--- config.mk ---
export PLATFORM = ihp-sg13g2
export DESIGN_NAME = step_clock_gen
export DESIGN_NICKNAME = d
export VERILOG_FILES = /design/src/rtl/step_clock_pkg.sv /design/src/rtl/key_debounce.sv /design/src/rtl/step_clock_gen.sv
export SDC_FILE = /design/constraint.sdc
export NUM_CORES = 1
export LEC_CHECK = 0
export BUFFER_PORTS_ARGS = -buffer_cell sg13g2_buf_2
export CAP_MARGIN = 20
export CORE_MARGIN = 35
export CORE_UTILIZATION = 60
export CTS_CLUSTER_DIAMETER = 40
export DETAILED_ROUTE_END_ITERATION = 16
export PLACE_DENSITY = 0.85
export SYNTH_ARGS = -nofsm -noshare
export SYNTH_HDL_FRONTEND = slang
export SYNTH_SLANG_ARGS = --single-unit
export TNS_END_PERCENT = 30
--- constraint.sdc ---
create_clock -name clk -period 2.13 [get_ports clk]
set_clock_uncertainty 0.1 [all_clocks]
set_input_delay 0.213 -clock clk [delete_from_list [all_inputs] [get_ports clk]]
set_output_delay 0.213 -clock clk [all_outputs]
set_load 0.005 [all_outputs]
--- src/rtl/step_clock_pkg.sv ---
// rtl/step_clock_pkg.sv - shared types and constants for the step clock generator
package step_clock_pkg;

    typedef enum logic [1:0] {
        IDLE     = 2'd0,
        WAIT_REL = 2'd1,
        RUN      = 2'd2,
        HALTED   = 2'd3
    } state_t;

    // Free-run divisors on a 50 MHz clock: every cycle, 1 MHz, 1 kHz, 10 Hz.
    localparam int unsigned RATE_DIV0 = 1;
    localparam int unsigned RATE_DIV1 = 50;
    localparam int unsigned RATE_DIV2 = 50000;
    localparam int unsigned RATE_DIV3 = 5000000;

    // 20 ms of stable key level at 50 MHz.
    localparam int unsigned DEFAULT_DEBOUNCE_CYCLES = 1000000;

    function automatic int unsigned rate_div(input logic [1:0] sel);
        unique case (sel)
            2'd0: return RATE_DIV0;
            2'd1: return RATE_DIV1;
            2'd2: return RATE_DIV2;
            2'd3: return RATE_DIV3;
        endcase
    endfunction

endpackage

--- src/rtl/key_debounce.sv ---
// rtl/key_debounce.sv - key synchronizer, debouncer and press edge detector
// Ports:
//   clk, reset   system clock, synchronous active-high reset
//   key_n        raw active-low push-button, asynchronous to clk
//   key_db       debounced key level, 1 = pressed
//   press_pulse  one-cycle pulse on the rising edge of key_db
module key_debounce
    import step_clock_pkg::*;
#(
    parameter int DEBOUNCE_CYCLES = DEFAULT_DEBOUNCE_CYCLES,
    parameter int SYNC_STAGES     = 2,
    parameter int CNT_W           = 23
) (
    input  logic clk,
    input  logic reset,
    input  logic key_n,
    output logic key_db,
    output logic press_pulse
);

    localparam logic [CNT_W-1:0] DB_LAST = CNT_W'(DEBOUNCE_CYCLES - 1);

    logic [SYNC_STAGES-1:0] sync_q;
    logic [CNT_W-1:0]       db_cnt;
    logic                   key_db_prev;
    logic                   pressed_raw;

    assign pressed_raw = ~sync_q[SYNC_STAGES-1];

    always_ff @(posedge clk) begin
        if (reset) begin
            // Synchronizer resets to the released level so no phantom press appears.
            sync_q      <= '1;
            db_cnt      <= '0;
            key_db      <= 1'b0;
            key_db_prev <= 1'b0;
        end else begin
            sync_q      <= {sync_q[SYNC_STAGES-2:0], key_n};
            key_db_prev <= key_db;
            // Any cycle where the raw level agrees with key_db restarts the window.
            if (pressed_raw != key_db) begin
                if (db_cnt == DB_LAST) begin
                    key_db <= ~key_db;
                    db_cnt <= '0;
                end else begin
                    db_cnt <= db_cnt + 1'b1;
                end
            end else begin
                db_cnt <= '0;
            end
        end
    end

    assign press_pulse = key_db & ~key_db_prev;

endmodule

--- src/rtl/step_clock_gen.sv ---
// rtl/step_clock_gen.sv - single-step / free-run clock enable generator for the core
// Ports:
//   clk, reset   system clock, synchronous active-high reset
//   key_n        raw active-low step button
//   run_sw       1 = free-run, 0 = single-step
//   rate_sel     free-run divisor select
//   halt         core halted; suppresses stepping
//   step_en      registered one-cycle clock enable to the core
//   run_active   1 while in RUN
//   key_db       debounced key level
//   step_count   number of step_en pulses issued, wraps modulo 2^16
module step_clock_gen
    import step_clock_pkg::*;
#(
    parameter int DEBOUNCE_CYCLES = DEFAULT_DEBOUNCE_CYCLES,
    parameter int SYNC_STAGES     = 2,
    parameter int CNT_W           = 23
) (
    input  logic        clk,
    input  logic        reset,
    input  logic        key_n,
    input  logic        run_sw,
    input  logic [1:0]  rate_sel,
    input  logic        halt,
    output logic        step_en,
    output logic        run_active,
    output logic        key_db,
    output logic [15:0] step_count
);

    state_t           state, state_d;
    logic             press_pulse;
    logic             step_d;
    logic [1:0]       rate_sel_q;
    logic [CNT_W-1:0] rate_cnt, rate_cnt_d, cnt_eff, div_last;

    key_debounce #(
        .DEBOUNCE_CYCLES(DEBOUNCE_CYCLES),
        .SYNC_STAGES    (SYNC_STAGES),
        .CNT_W          (CNT_W)
    ) u_key_debounce (
        .clk        (clk),
        .reset      (reset),
        .key_n      (key_n),
        .key_db     (key_db),
        .press_pulse(press_pulse)
    );

    assign div_last = CNT_W'(rate_div(rate_sel) - 1);

    // A rate change restarts the count with the current cycle as count 0.
    assign cnt_eff = (rate_sel != rate_sel_q) ? '0 : rate_cnt;

    always_comb begin
        state_d    = state;
        step_d     = 1'b0;
        rate_cnt_d = '0;
        unique case (state)
            IDLE: begin
                if (halt)             state_d = HALTED;
                else if (run_sw)      state_d = RUN;
                else if (press_pulse) begin
                    step_d  = 1'b1;
                    state_d = WAIT_REL;
                end
            end
            WAIT_REL: begin
                if (halt)         state_d = HALTED;
                else if (!key_db) state_d = IDLE;
            end
            RUN: begin
                if (halt)         state_d = HALTED;
                else if (!run_sw) state_d = IDLE;
                else if (cnt_eff == div_last) begin
                    step_d     = 1'b1;
                    rate_cnt_d = '0;
                end else begin
                    rate_cnt_d = cnt_eff + 1'b1;
                end
            end
            HALTED: begin
                // Always pass through IDLE so free-run resumes one cycle later.
                if (!halt) state_d = IDLE;
            end
        endcase
    end

    always_ff @(posedge clk) begin
        if (reset) begin
            state      <= IDLE;
            rate_cnt   <= '0;
            rate_sel_q <= 2'd0;
            step_en    <= 1'b0;
            run_active <= 1'b0;
            step_count <= 16'd0;
        end else begin
            state      <= state_d;
            rate_cnt   <= rate_cnt_d;
            rate_sel_q <= rate_sel;
            step_en    <= step_d;
            run_active <= (state_d == RUN);
            step_count <= step_count + {15'd0, step_en};
        end
    end

endmodule
* After elaboration in Yosys (flattened, before gate mapping) *
Index checks and enable logic that the tools add are counted.

cells by class
  $add $sub $neg = 4
  equality and inequality tests = 11
  multiplexer cells = 18
  bitwise operators = 7
  reduce and logical (&&, ||, !) cells = 5

operators by type and width
  operator               number
  $pmux 23 s4            1
  $add 23x1->23 const B  2
  $eq 23x20->1 const B   1
  $eq 23x23->1           1
  $mux 23                1
  $sub 23x1->23 const B  1
  $add 16x1->16          1
  $mux 2                 8
  $eq 2x2->1 const B     5
  $pmux 2 s4             1
  $mux 1                 6
  $not 1->1              6
  $reduce_or 5->1        1
  $eq 2x1->1 const B     2
  $logic_not 2->1        2
  $reduce_or 3->1        1
  $ne 2x2->1             1
  $pmux 1 s2             1
  $reduce_and 2->1       1
  $and 1x1->1            1
  $ne 1x1->1             1

storage, ports and cells
  register bits after elaboration = 72
  bits of input ports = 7
  output and inout bits = 19
  word-level logic and storage cells = 55

* Logic depth before layout (Yosys ltp) *
Gate-level depths: netlist (run 1).

  depth in word-level cells = 8
  depth in mapped cells = 8

* Modules after synthesis *
A second synthesis (run 1) with hierarchy kept.

unflattened totals
  cells, all modules = 401
  area total of the unflattened synthesis = 6996.3 µm²

modules (own cells, without submodules)
  module          instances  cells each  area an instance (µm²)
  step_clock_gen  1          263         4430.8
  key_debounce    1          138         2565.6

* Least setup slack after synthesis (run 1) *
No wires, ideal clock.

  path type = register to register
  start = reg rate_cnt[0]
  end = reg rate_cnt[11]
  library setup time = 0.130 ns
  arrival = 1.264 ns
  slack = 0.636 ns
  cell stages (with the launch flop) = 8
  cells stage by stage = dfrbpq_1 > nand4_1 > nor3_1 > and4_2 > buf_8 > nand4_1 > xor2_1 > nor3_1

on the way
  longest elaborated chain between the ends = 3
  elaborated cells between the ends (all ways) = 4
  those cells by class = add/sub: 1; eq/ne: 1; mux: 1; reduce/logical: 1

ends and longest elaborated chain
  what                                                   line                  source
  start, declared                                        step_clock_gen.sv:35  logic [CNT_W-1:0] rate_cnt, rate_cnt_d, cnt_eff, div_last;
  start signal, assigned                                 step_clock_gen.sv:98  rate_cnt <= rate_cnt_d;
  $mux 23 (*)                                            step_clock_gen.sv:52  assign cnt_eff = (rate_sel != rate_sel_q) ? '0 : rate_cnt;
  branches (longest 2 deep; another with $add 23x1->23)  --

Mark *: on every way between the ends.
A chain may end at the register's enable or synchronous reset.

* Worst setup path in the final report (run 1) *
  start = in rate_sel[1]
  end = reg rate_cnt[11]

on the way
  longest elaborated chain between the ends = 5
  elaborated cells between the ends (all ways) = 11
  those cells by class = add/sub: 2; eq/ne: 5; mux: 2; reduce/logical: 2

ends and longest elaborated chain
  what                                line                  source
  start, declared                     step_clock_gen.sv:23  input logic [1:0] rate_sel,
  $eq 2x2->1 (tied with other cells)  step_clock_pkg.sv:21  unique case (sel)
  $pmux 23 s4                         step_clock_pkg.sv:21
  $sub 23x1->23                       step_clock_gen.sv:49  assign div_last = CNT_W'(rate_div(rate_sel) - 1);
  $eq 23x23->1                        step_clock_gen.sv:74  else if (cnt_eff == div_last) begin
  $reduce_or 5->1 (no line)           --

Several ways; a longest one is shown, not always the timed one. The select of a mux whose other input is x is not followed.

==> results.md, run 1 <==
* Post-place instance area at 0.00739 mm²
* Clock transition at path regs at 0.03 ns
* Most used cell, CP: buf_1
* Violated checks: max-fanout violations
* GRT Util Overall at 5.01%
* Reg2reg end: rate_cnt[19]$_SDFF_PP0_
* Hold EP: u_key_debounce.sync_q[1]$_SDFF_PP1_
* First-pass GRT wire length at 18.2 mm
* Grt ovf at 0
* Worst slew pin tran at 0.339 ns
* Fillers at 436
* PD cells at 358 mW/mm²
* Final net count at 520
* Die height at 175 µm
* Fmax at 0.534 GHz
* Worst path top cell family by delay: buffers and inverters
* Final WL at 10.9 mm
* H-tree lvl count at 4
* Vias per cell at 5.71
* Total of max-cap violations at 0
* CTS tree: built
* Initial Utilization at 62.2%
* Ys Warns at 1
* Critical path peak fanout at 8
* Cells after synthesis at 390
* Part of the Yosys area used for sequential elements at 52.9%
* Crit path cell chain: dlygate4sd3_1 > buf_2 > xor2_1 > nor3_2 > buf_1 > nand2_1 > o21ai_1 > and4_1 > buf_1 > nor3_1
* Hold_sp: u_key_debounce.sync_q[0]$_SDFF_PP1_
* Syn Area/Cell at 17.1 µm²
* Static Leakage at 223 nW
* HPWL Detailed at 8.00 mm
* Total iterations of the first detailed-routing run at 4
* Critical path class: in2reg
* Crit path capture type: register
* Gpl congestion at 0.504
* Die span in x at 175 µm
* Synth unique cells at 30
* Worst R2R Path Depth at 7
* Port bufs at 25
* Startpoint types: primary input
* Via count at 2,963
* Slew margin rel. at 86.5%
* Well Taps at 0
* Slowest cell on crit path: dlygate4sd3_1
* Max rail drop VDD at 3.78 mV
* Initial antenna violation count at 0
* Slew Limit Fails at 0
* ANT nets after route at 0
* Worst Path Required at 2.24 ns
* Yosys reg bits at 72
* Largest net degree at the start of global routing at 17
* Number of I/O pins at 26
* Clk sinks at 72
* Final non-filler cell area at 0.00796 mm²
* Post-CTS Repair Setup Buffers at 0
* ANT cells at 0
* Num CTS Buffers at 17
* Final setup fails at 0
* Hold Crit Class: reg2reg
* Clock Tree Root: buf_4
* Drt wl/cell at 20.9 µm
* Area delta synth->final at 19.3%
* Fin crit period at 1.87 ns
* Status: finished with violations
* Power Total at 0.00285 W
* Setup TNS at 0 ns
* DR iter-0 viols at 163
* Unrepaired setup endpoints after global routing: false
* # rows at 27
* Max-fanout violation count at 1
* Post-Syn Area at 0.00667 mm²
* Data arrival, critical path at 1.99 ns
* Sum of buffers and inverters on the critical path at 4
* Final period util at 88.0%
* R2R setup slack at 0.26 ns
* Hold Crit Depth at 1
* Later-pin clock latency in the skew report at 0.34 ns
* Drt drc at 0
* RR Startpoint: rate_cnt[0]$_SDFF_PP0_
* Slowest stage delay, CP at 0.36 ns
* Vias in the first global route at 3,016
* CTS Buffer Depth at 2
* Share of layout cells above drive strength 1 at 8.67%
* Final Hold Vio Count at 0
* Most frequent cells in the layout: dfrbpq_1, tiehi, nor2_1
* Die Area at 0.0308 mm²
* Core ar. at 0.0107 mm²
==> cells in the mapped netlist, drive strengths merged <==
cell type / count / area [µm²]
and3: 5 / 63.5
xor2: 38 / 552
nand2: 29 / 210
nand3: 17 / 154
nor4: 7 / 87.1
o21ai: 11 / 99.8
inv: 18 / 98.0
and4: 6 / 88.9
mux2: 2 / 36.3
a221oi: 1 / 14.5
buf: 14 / 123
nor2b: 5 / 45.4
or4: 3 / 43.5
nand2b: 5 / 45.4
tiehi: 1 / 7.26
dfrbpq: 72 / 3530
nand4: 20 / 218
or2: 5 / 45.4
and2: 9 / 81.6
a21o: 2 / 25.4
nor2: 62 / 450
a21oi: 7 / 63.5
or3: 1 / 12.7
xnor2: 22 / 319
nor3: 28 / 261
==> area by class of cell <==
type | instances | area (µm²) | area share (%)
clock buffers | 17 | 392 | 4.92
flip-flops and latches | 72 | 3530 | 44.3
tie cells | 72 | 523 | 6.56
clock inverters | 8 | 43.5 | 0.547
repair buffers | 47 | 459 | 5.77
multi-input cells | 285 | 2920 | 36.7
inverters | 18 | 98.0 | 1.23
==> where the power goes <==
| group | internal [W] | switching [W] |
|---|---|---|
| registers | 0.00183 | 0.00000482 |
| clock network | 0.000577 | 0.000365 |
| logic | 0.0000250 | 0.0000450 |
| total | 0.00243 | 0.000415 |
==> repair_timing <==
action                    in CTS  in global routing
hold buffers                   8                  0
hold endpoints to repair       7                  0
gates resized for setup        0                  0
==> per-stage QoR <==
stage	std cells	util, %	hold slack, ns	setup slack (ns)
after detailed placement	486	68.9	0.193	0.317
after global placement	486	68.9	0.170	0.407
after global routing	519	74.2	0.221	0.0564
after floorplan	461	-	0.166	0.636
final	519	74.2	0.205	0.257
after CTS	519	74.2	0.205	0.283
==> metal layers <==
metal	GRT usage [%]	wire, µm	up-vias	share of wire [%]
Metal2	12.8	5880	1330	54
Metal1	-	-	1559	-
Metal4	0.184	324	2	3.0
Metal3	7.64	4630	72	43
Metal5	0	8	-	0.074
==> sequential cells by signal (all words and copies together), names as in the netlist <==
| register | count |
|---|---|
| rate_cnt | 23 |
| u_key_debounce.db_cnt | 23 |
| step_count | 16 |
| rate_sel_q | 2 |
| state | 2 |
| u_key_debounce.sync_q | 2 |
| run_active | 1 |
| step_en | 1 |
| u_key_debounce.key_db | 1 |
| u_key_debounce.key_db_prev | 1 |
==> worst register-to-register path, stage delays in order, from the launching register on <==
cell and delay (ns):
dfrbpq_1 0.26, nand4_1 0.22, nor3_1 0.33, and4_2 0.32
buf_1 0.17, nand3_1 0.13, xor2_1 0.12, nor3_1 0.08
==> worst max path at each step <==
stage                                start                       to  slack, ns  cells after the start
finish                         rate_sel[1]  rate_cnt[11]$_SDFF_PP0_       0.26                     10
global route        rate_cnt[0]$_SDFF_PP0_  rate_cnt[19]$_SDFF_PP0_       0.06                      7
CTS                 rate_cnt[0]$_SDFF_PP0_  rate_cnt[19]$_SDFF_PP0_       0.28                      7
detailed placement  rate_cnt[0]$_SDFF_PP0_  rate_cnt[19]$_SDFF_PP0_       0.32                      7
global placement    rate_cnt[0]$_SDFF_PP0_  rate_cnt[22]$_SDFF_PP0_       0.41                      7
floorplan           rate_cnt[0]$_SDFF_PP0_  rate_cnt[11]$_SDFF_PP0_       0.64                      7
==> logic make-up after synthesis <==
logic type      synth area share (%)
compound gates                  3.05
other cells                    0.109
buf+inv                         3.32
mux                            0.544
xor+xnor                        13.1
flops                           52.9
simple gates                    27.1
(Power assumes the default switching activity.)
==> inputs of run 2 (changes only) <==
- CELL_PAD_IN_SITES_DETAIL_PLACEMENT: unset -> 1
- CELL_PAD_IN_SITES_GLOBAL_PLACEMENT: unset -> 2
- CORE_UTILIZATION: 60 -> 41
- MAX_ROUTING_LAYER: unset -> Metal4
- PLACE_DENSITY: 0.85 -> 0.84
- clock period: 2.13 -> 1.95 ns (I/O delays scaled with it)
==> run 2 against run 1 <==
Compared with the run above: the run still ends with max-fanout violations unresolved; largest cell class unchanged; first-iteration DRC count decreased by 27%; sequential cell count unchanged; wire length increased by 6.2%; via count decreased by 4.8%; sequential power increased by 9%; non-clock buffer count increased by 3; register-to-register slack got worse by 0.07 ns; critical endpoint is now rate_cnt[18]$_SDFF_PP0_; critical path depth decreased by 1; die area increased by 27%; utilization decreased by 24 points; total power increased by 9.5%.
==> results.md, run 2 (synthesized netlist as in run 1, its figures left out) <==
* Status: finished with violations
* Violated checks: max-fanout violations
* Final net count at 523 (+0.58%)
* Slew margin rel. at 87.1% (+0.58 points)
* H-tree lvl count at 4 (unchanged)
* Area of the multi-input gates at 0.00292 mm² (unchanged)
* Unrepaired setup endpoints after global routing: false
* Drt drc at 0 (unchanged)
* Die span in x at 198 µm (+13%)
* Clock power share at 33.2% (about the same)
* Top Usage Layer GRT: Metal2
* Final Hold Vio Count at 0 (unchanged)
* Post-CTS Repair Setup Buffers at 0 (unchanged)
* CTS Buffer Depth at 2 (unchanged)
* Sum of buffers and inverters on the critical path at 3 (-1)
* Clock Tree Root: buf_4
* Initial antenna violation count at 0 (unchanged)
* Max rail drop VDD at 5.26 mV (+39%)
* Die height at 198 µm (+13%)
* Sw Ratio at 14.8% (+0.22 points)
* Largest registers: rate_cnt x23, u_key_debounce.db_cnt x23, step_count x16
* Grt Metal2 use at 10.4% (-2.4 points)
* Total iterations of the first detailed-routing run at 4 (unchanged)
* Crit path capture type: register
* Worst Path Required at 2.06 ns (-0.18 ns)
* Metal4 usage at 0% (-0.18 points)
* Power Total at 0.00312 W (+9.5%)
* Final WL at 11.5 mm (+6.2%)
* Data arrival, critical path at 1.94 ns (-0.05 ns)
* Final non-filler cell area at 0.00799 mm² (+0.36%)
* Slowest cell on crit path: dlygate4sd3_1
* Most frequent cells in the layout: dfrbpq_1, tiehi, nor2_1
* Register area at 0.00353 mm² (unchanged)
* R2R setup slack at 0.19 ns (-0.07 ns)
* Post-place instance area at 0.00742 mm² (+0.39%)
* Via count at 2,820 (-4.8%)
* Hold Crit Depth at 1 (unchanged)
* Max-fanout violation count at 1 (unchanged)
* Vias in the first global route at 3,053 (+1.2%)
* Grt ovf at 0 (unchanged)
* Port bufs at 25 (unchanged)
* Number of I/O pins at 26 (unchanged)
* Worst slew pin tran at 0.325 ns (-0.0145 ns)
* Largest net degree at the start of global routing at 17 (unchanged)
* Die Area at 0.0390 mm² (+27%)
* CTS tree: built
* Initial Utilization at 42.1% (-20 points)
* Vias per cell at 5.40 (-5.4%)
* PD cells at 390 mW/mm² (+9.1%)
* Worst path top cell family by delay: simple AND/OR/NAND/NOR gates
* Hold Crit Class: reg2reg
* Drt wl/cell at 22.1 µm (+5.6%)
* Worst R2R Path Depth at 7 (unchanged)
* Int Pwr at 0.00266 W (+9.2%)
* # rows at 33 (+22%)
* DR iter-0 viols at 119 (-27%)
* Slowest stage delay, CP at 0.36 ns (about the same)
* Gpl congestion at 0.605 (+20%)
* ANT nets after route at 0 (unchanged)
* Fillers at 1,092 (+150%)
* Clock transition at path regs at 0.03 ns (about the same)
* First-pass GRT wire length at 18.9 mm (+4.0%)
* Post_cts resized at 0 (unchanged)
* Startpoint types: primary input
* Num CTS Buffers at 17 (unchanged)
* Total of max-cap violations at 0 (unchanged)
* Fin crit period at 1.83 ns
* Slew Limit Fails at 0 (unchanged)
* Core ar. at 0.0159 mm² (+48%)
* Final period util at 93.9%
* Logic gate share of total power at 2.4% (about the same)
* Hold WS at 0.183 ns (-0.0223 ns)
* Fmax at 0.546 GHz
* Part of the power in registers at 64.3% (-0.2 points)
* Setup TNS at 0 ns (unchanged)
* Critical path class: in2reg
* Clk sinks at 72 (unchanged)
* ANT cells at 0 (unchanged)
* Static Leakage at 474 nW (+110%)
* Switching Power at 0.000461 W (+11%)
* Later-pin clock latency in the skew report at 0.33 ns (about the same)
* Share of layout cells above drive strength 1 at 8.81% (+0.14 points)
* Well Taps at 0 (unchanged)
* Metal3 usage at 6.45% (-1.2 points)
* GRT Util Overall at 5.69% (+0.68 points)
* Area delta synth->final at 19.7%
* Levels on crit path at 9 (-1)
* Final Util at 50.3% (-24 points)
* Crit path cell chain: dlygate4sd3_1 > buf_2 > xor2_1 > nor3_2 > nand4_1 > a221oi_1 > and4_1 > buf_1 > nor3_1
* HPWL Detailed at 8.97 mm (+12%)
* Final setup fails at 0 (unchanged)
* Critical path peak fanout at 8 (unchanged)
-- run 2: final timing paths --
| check | endpoint | from |
|---|---|---|
| max | rate_cnt[18]$_SDFF_PP0_ | rate_sel[1] |
| min | u_key_debounce.sync_q[1]$_SDFF_PP1_ | u_key_debounce.sync_q[0]$_SDFF_PP1_ |
| max reg2reg | rate_cnt[18]$_SDFF_PP0_ | rate_sel_q[1]$_SDFF_PP0_ |
| min reg2reg | u_key_debounce.sync_q[1]$_SDFF_PP1_ | u_key_debounce.sync_q[0]$_SDFF_PP1_ |
-- run 2: worst register-to-register path: stages, from the launching register on --
cell and delay, ns:
dfrbpq_1 0.23, xor2_1 0.15, nor3_2 0.25, nand4_1 0.15, a221oi_1 0.25, and4_1 0.31, buf_1 0.14, nor3_1 0.06
-- run 2: final cells by class --
class / count / area share [%]
sequential: 72 / 44.2
multi-input combinational: 285 / 36.5
tie: 72 / 6.54
timing repair buffer: 50 / 6.11
clock buffer: 17 / 4.91
inverter: 18 / 1.23
clock inverter: 8 / 0.545
-- run 2: power by group through the flow --
stage / Clock (W) / Sequential, W / Combinational (W)
floorplan: 0 / 0.00203 / 0.0000472
global placement: 0 / 0.00203 / 0.0000630
detailed placement: 0 / 0.00203 / 0.0000643
CTS: 0.00107 / 0.00201 / 0.0000738
global route: 0.00112 / 0.00200 / 0.0000865
finish: 0.00104 / 0.00201 / 0.0000760
-- run 2: layer usage --
layer	up-vias	routed length [µm]	part of all wire (%)
Metal1	1554	-	-
Metal2	1258	6280	54
Metal3	8	5210	45
Metal4	0	32	0.28
Metal5	-	0	0
-- run 2: what timing repair did --
| action | 4_1_cts | 5_1_grt |
|---|---|---|
| hold endpoints to repair | 8 | 0 |
| hold buffers | 8 | 0 |
| endpoints found under the setup margin | 0 | 3 |
-- run 2: metrics by stage --
stage,std cells,setup slack [ns]
final,522,0.118
after global routing,522,0.00614
after CTS,522,0.130
after detailed placement,489,0.160
after global placement,489,0.212
after floorplan,461,0.456
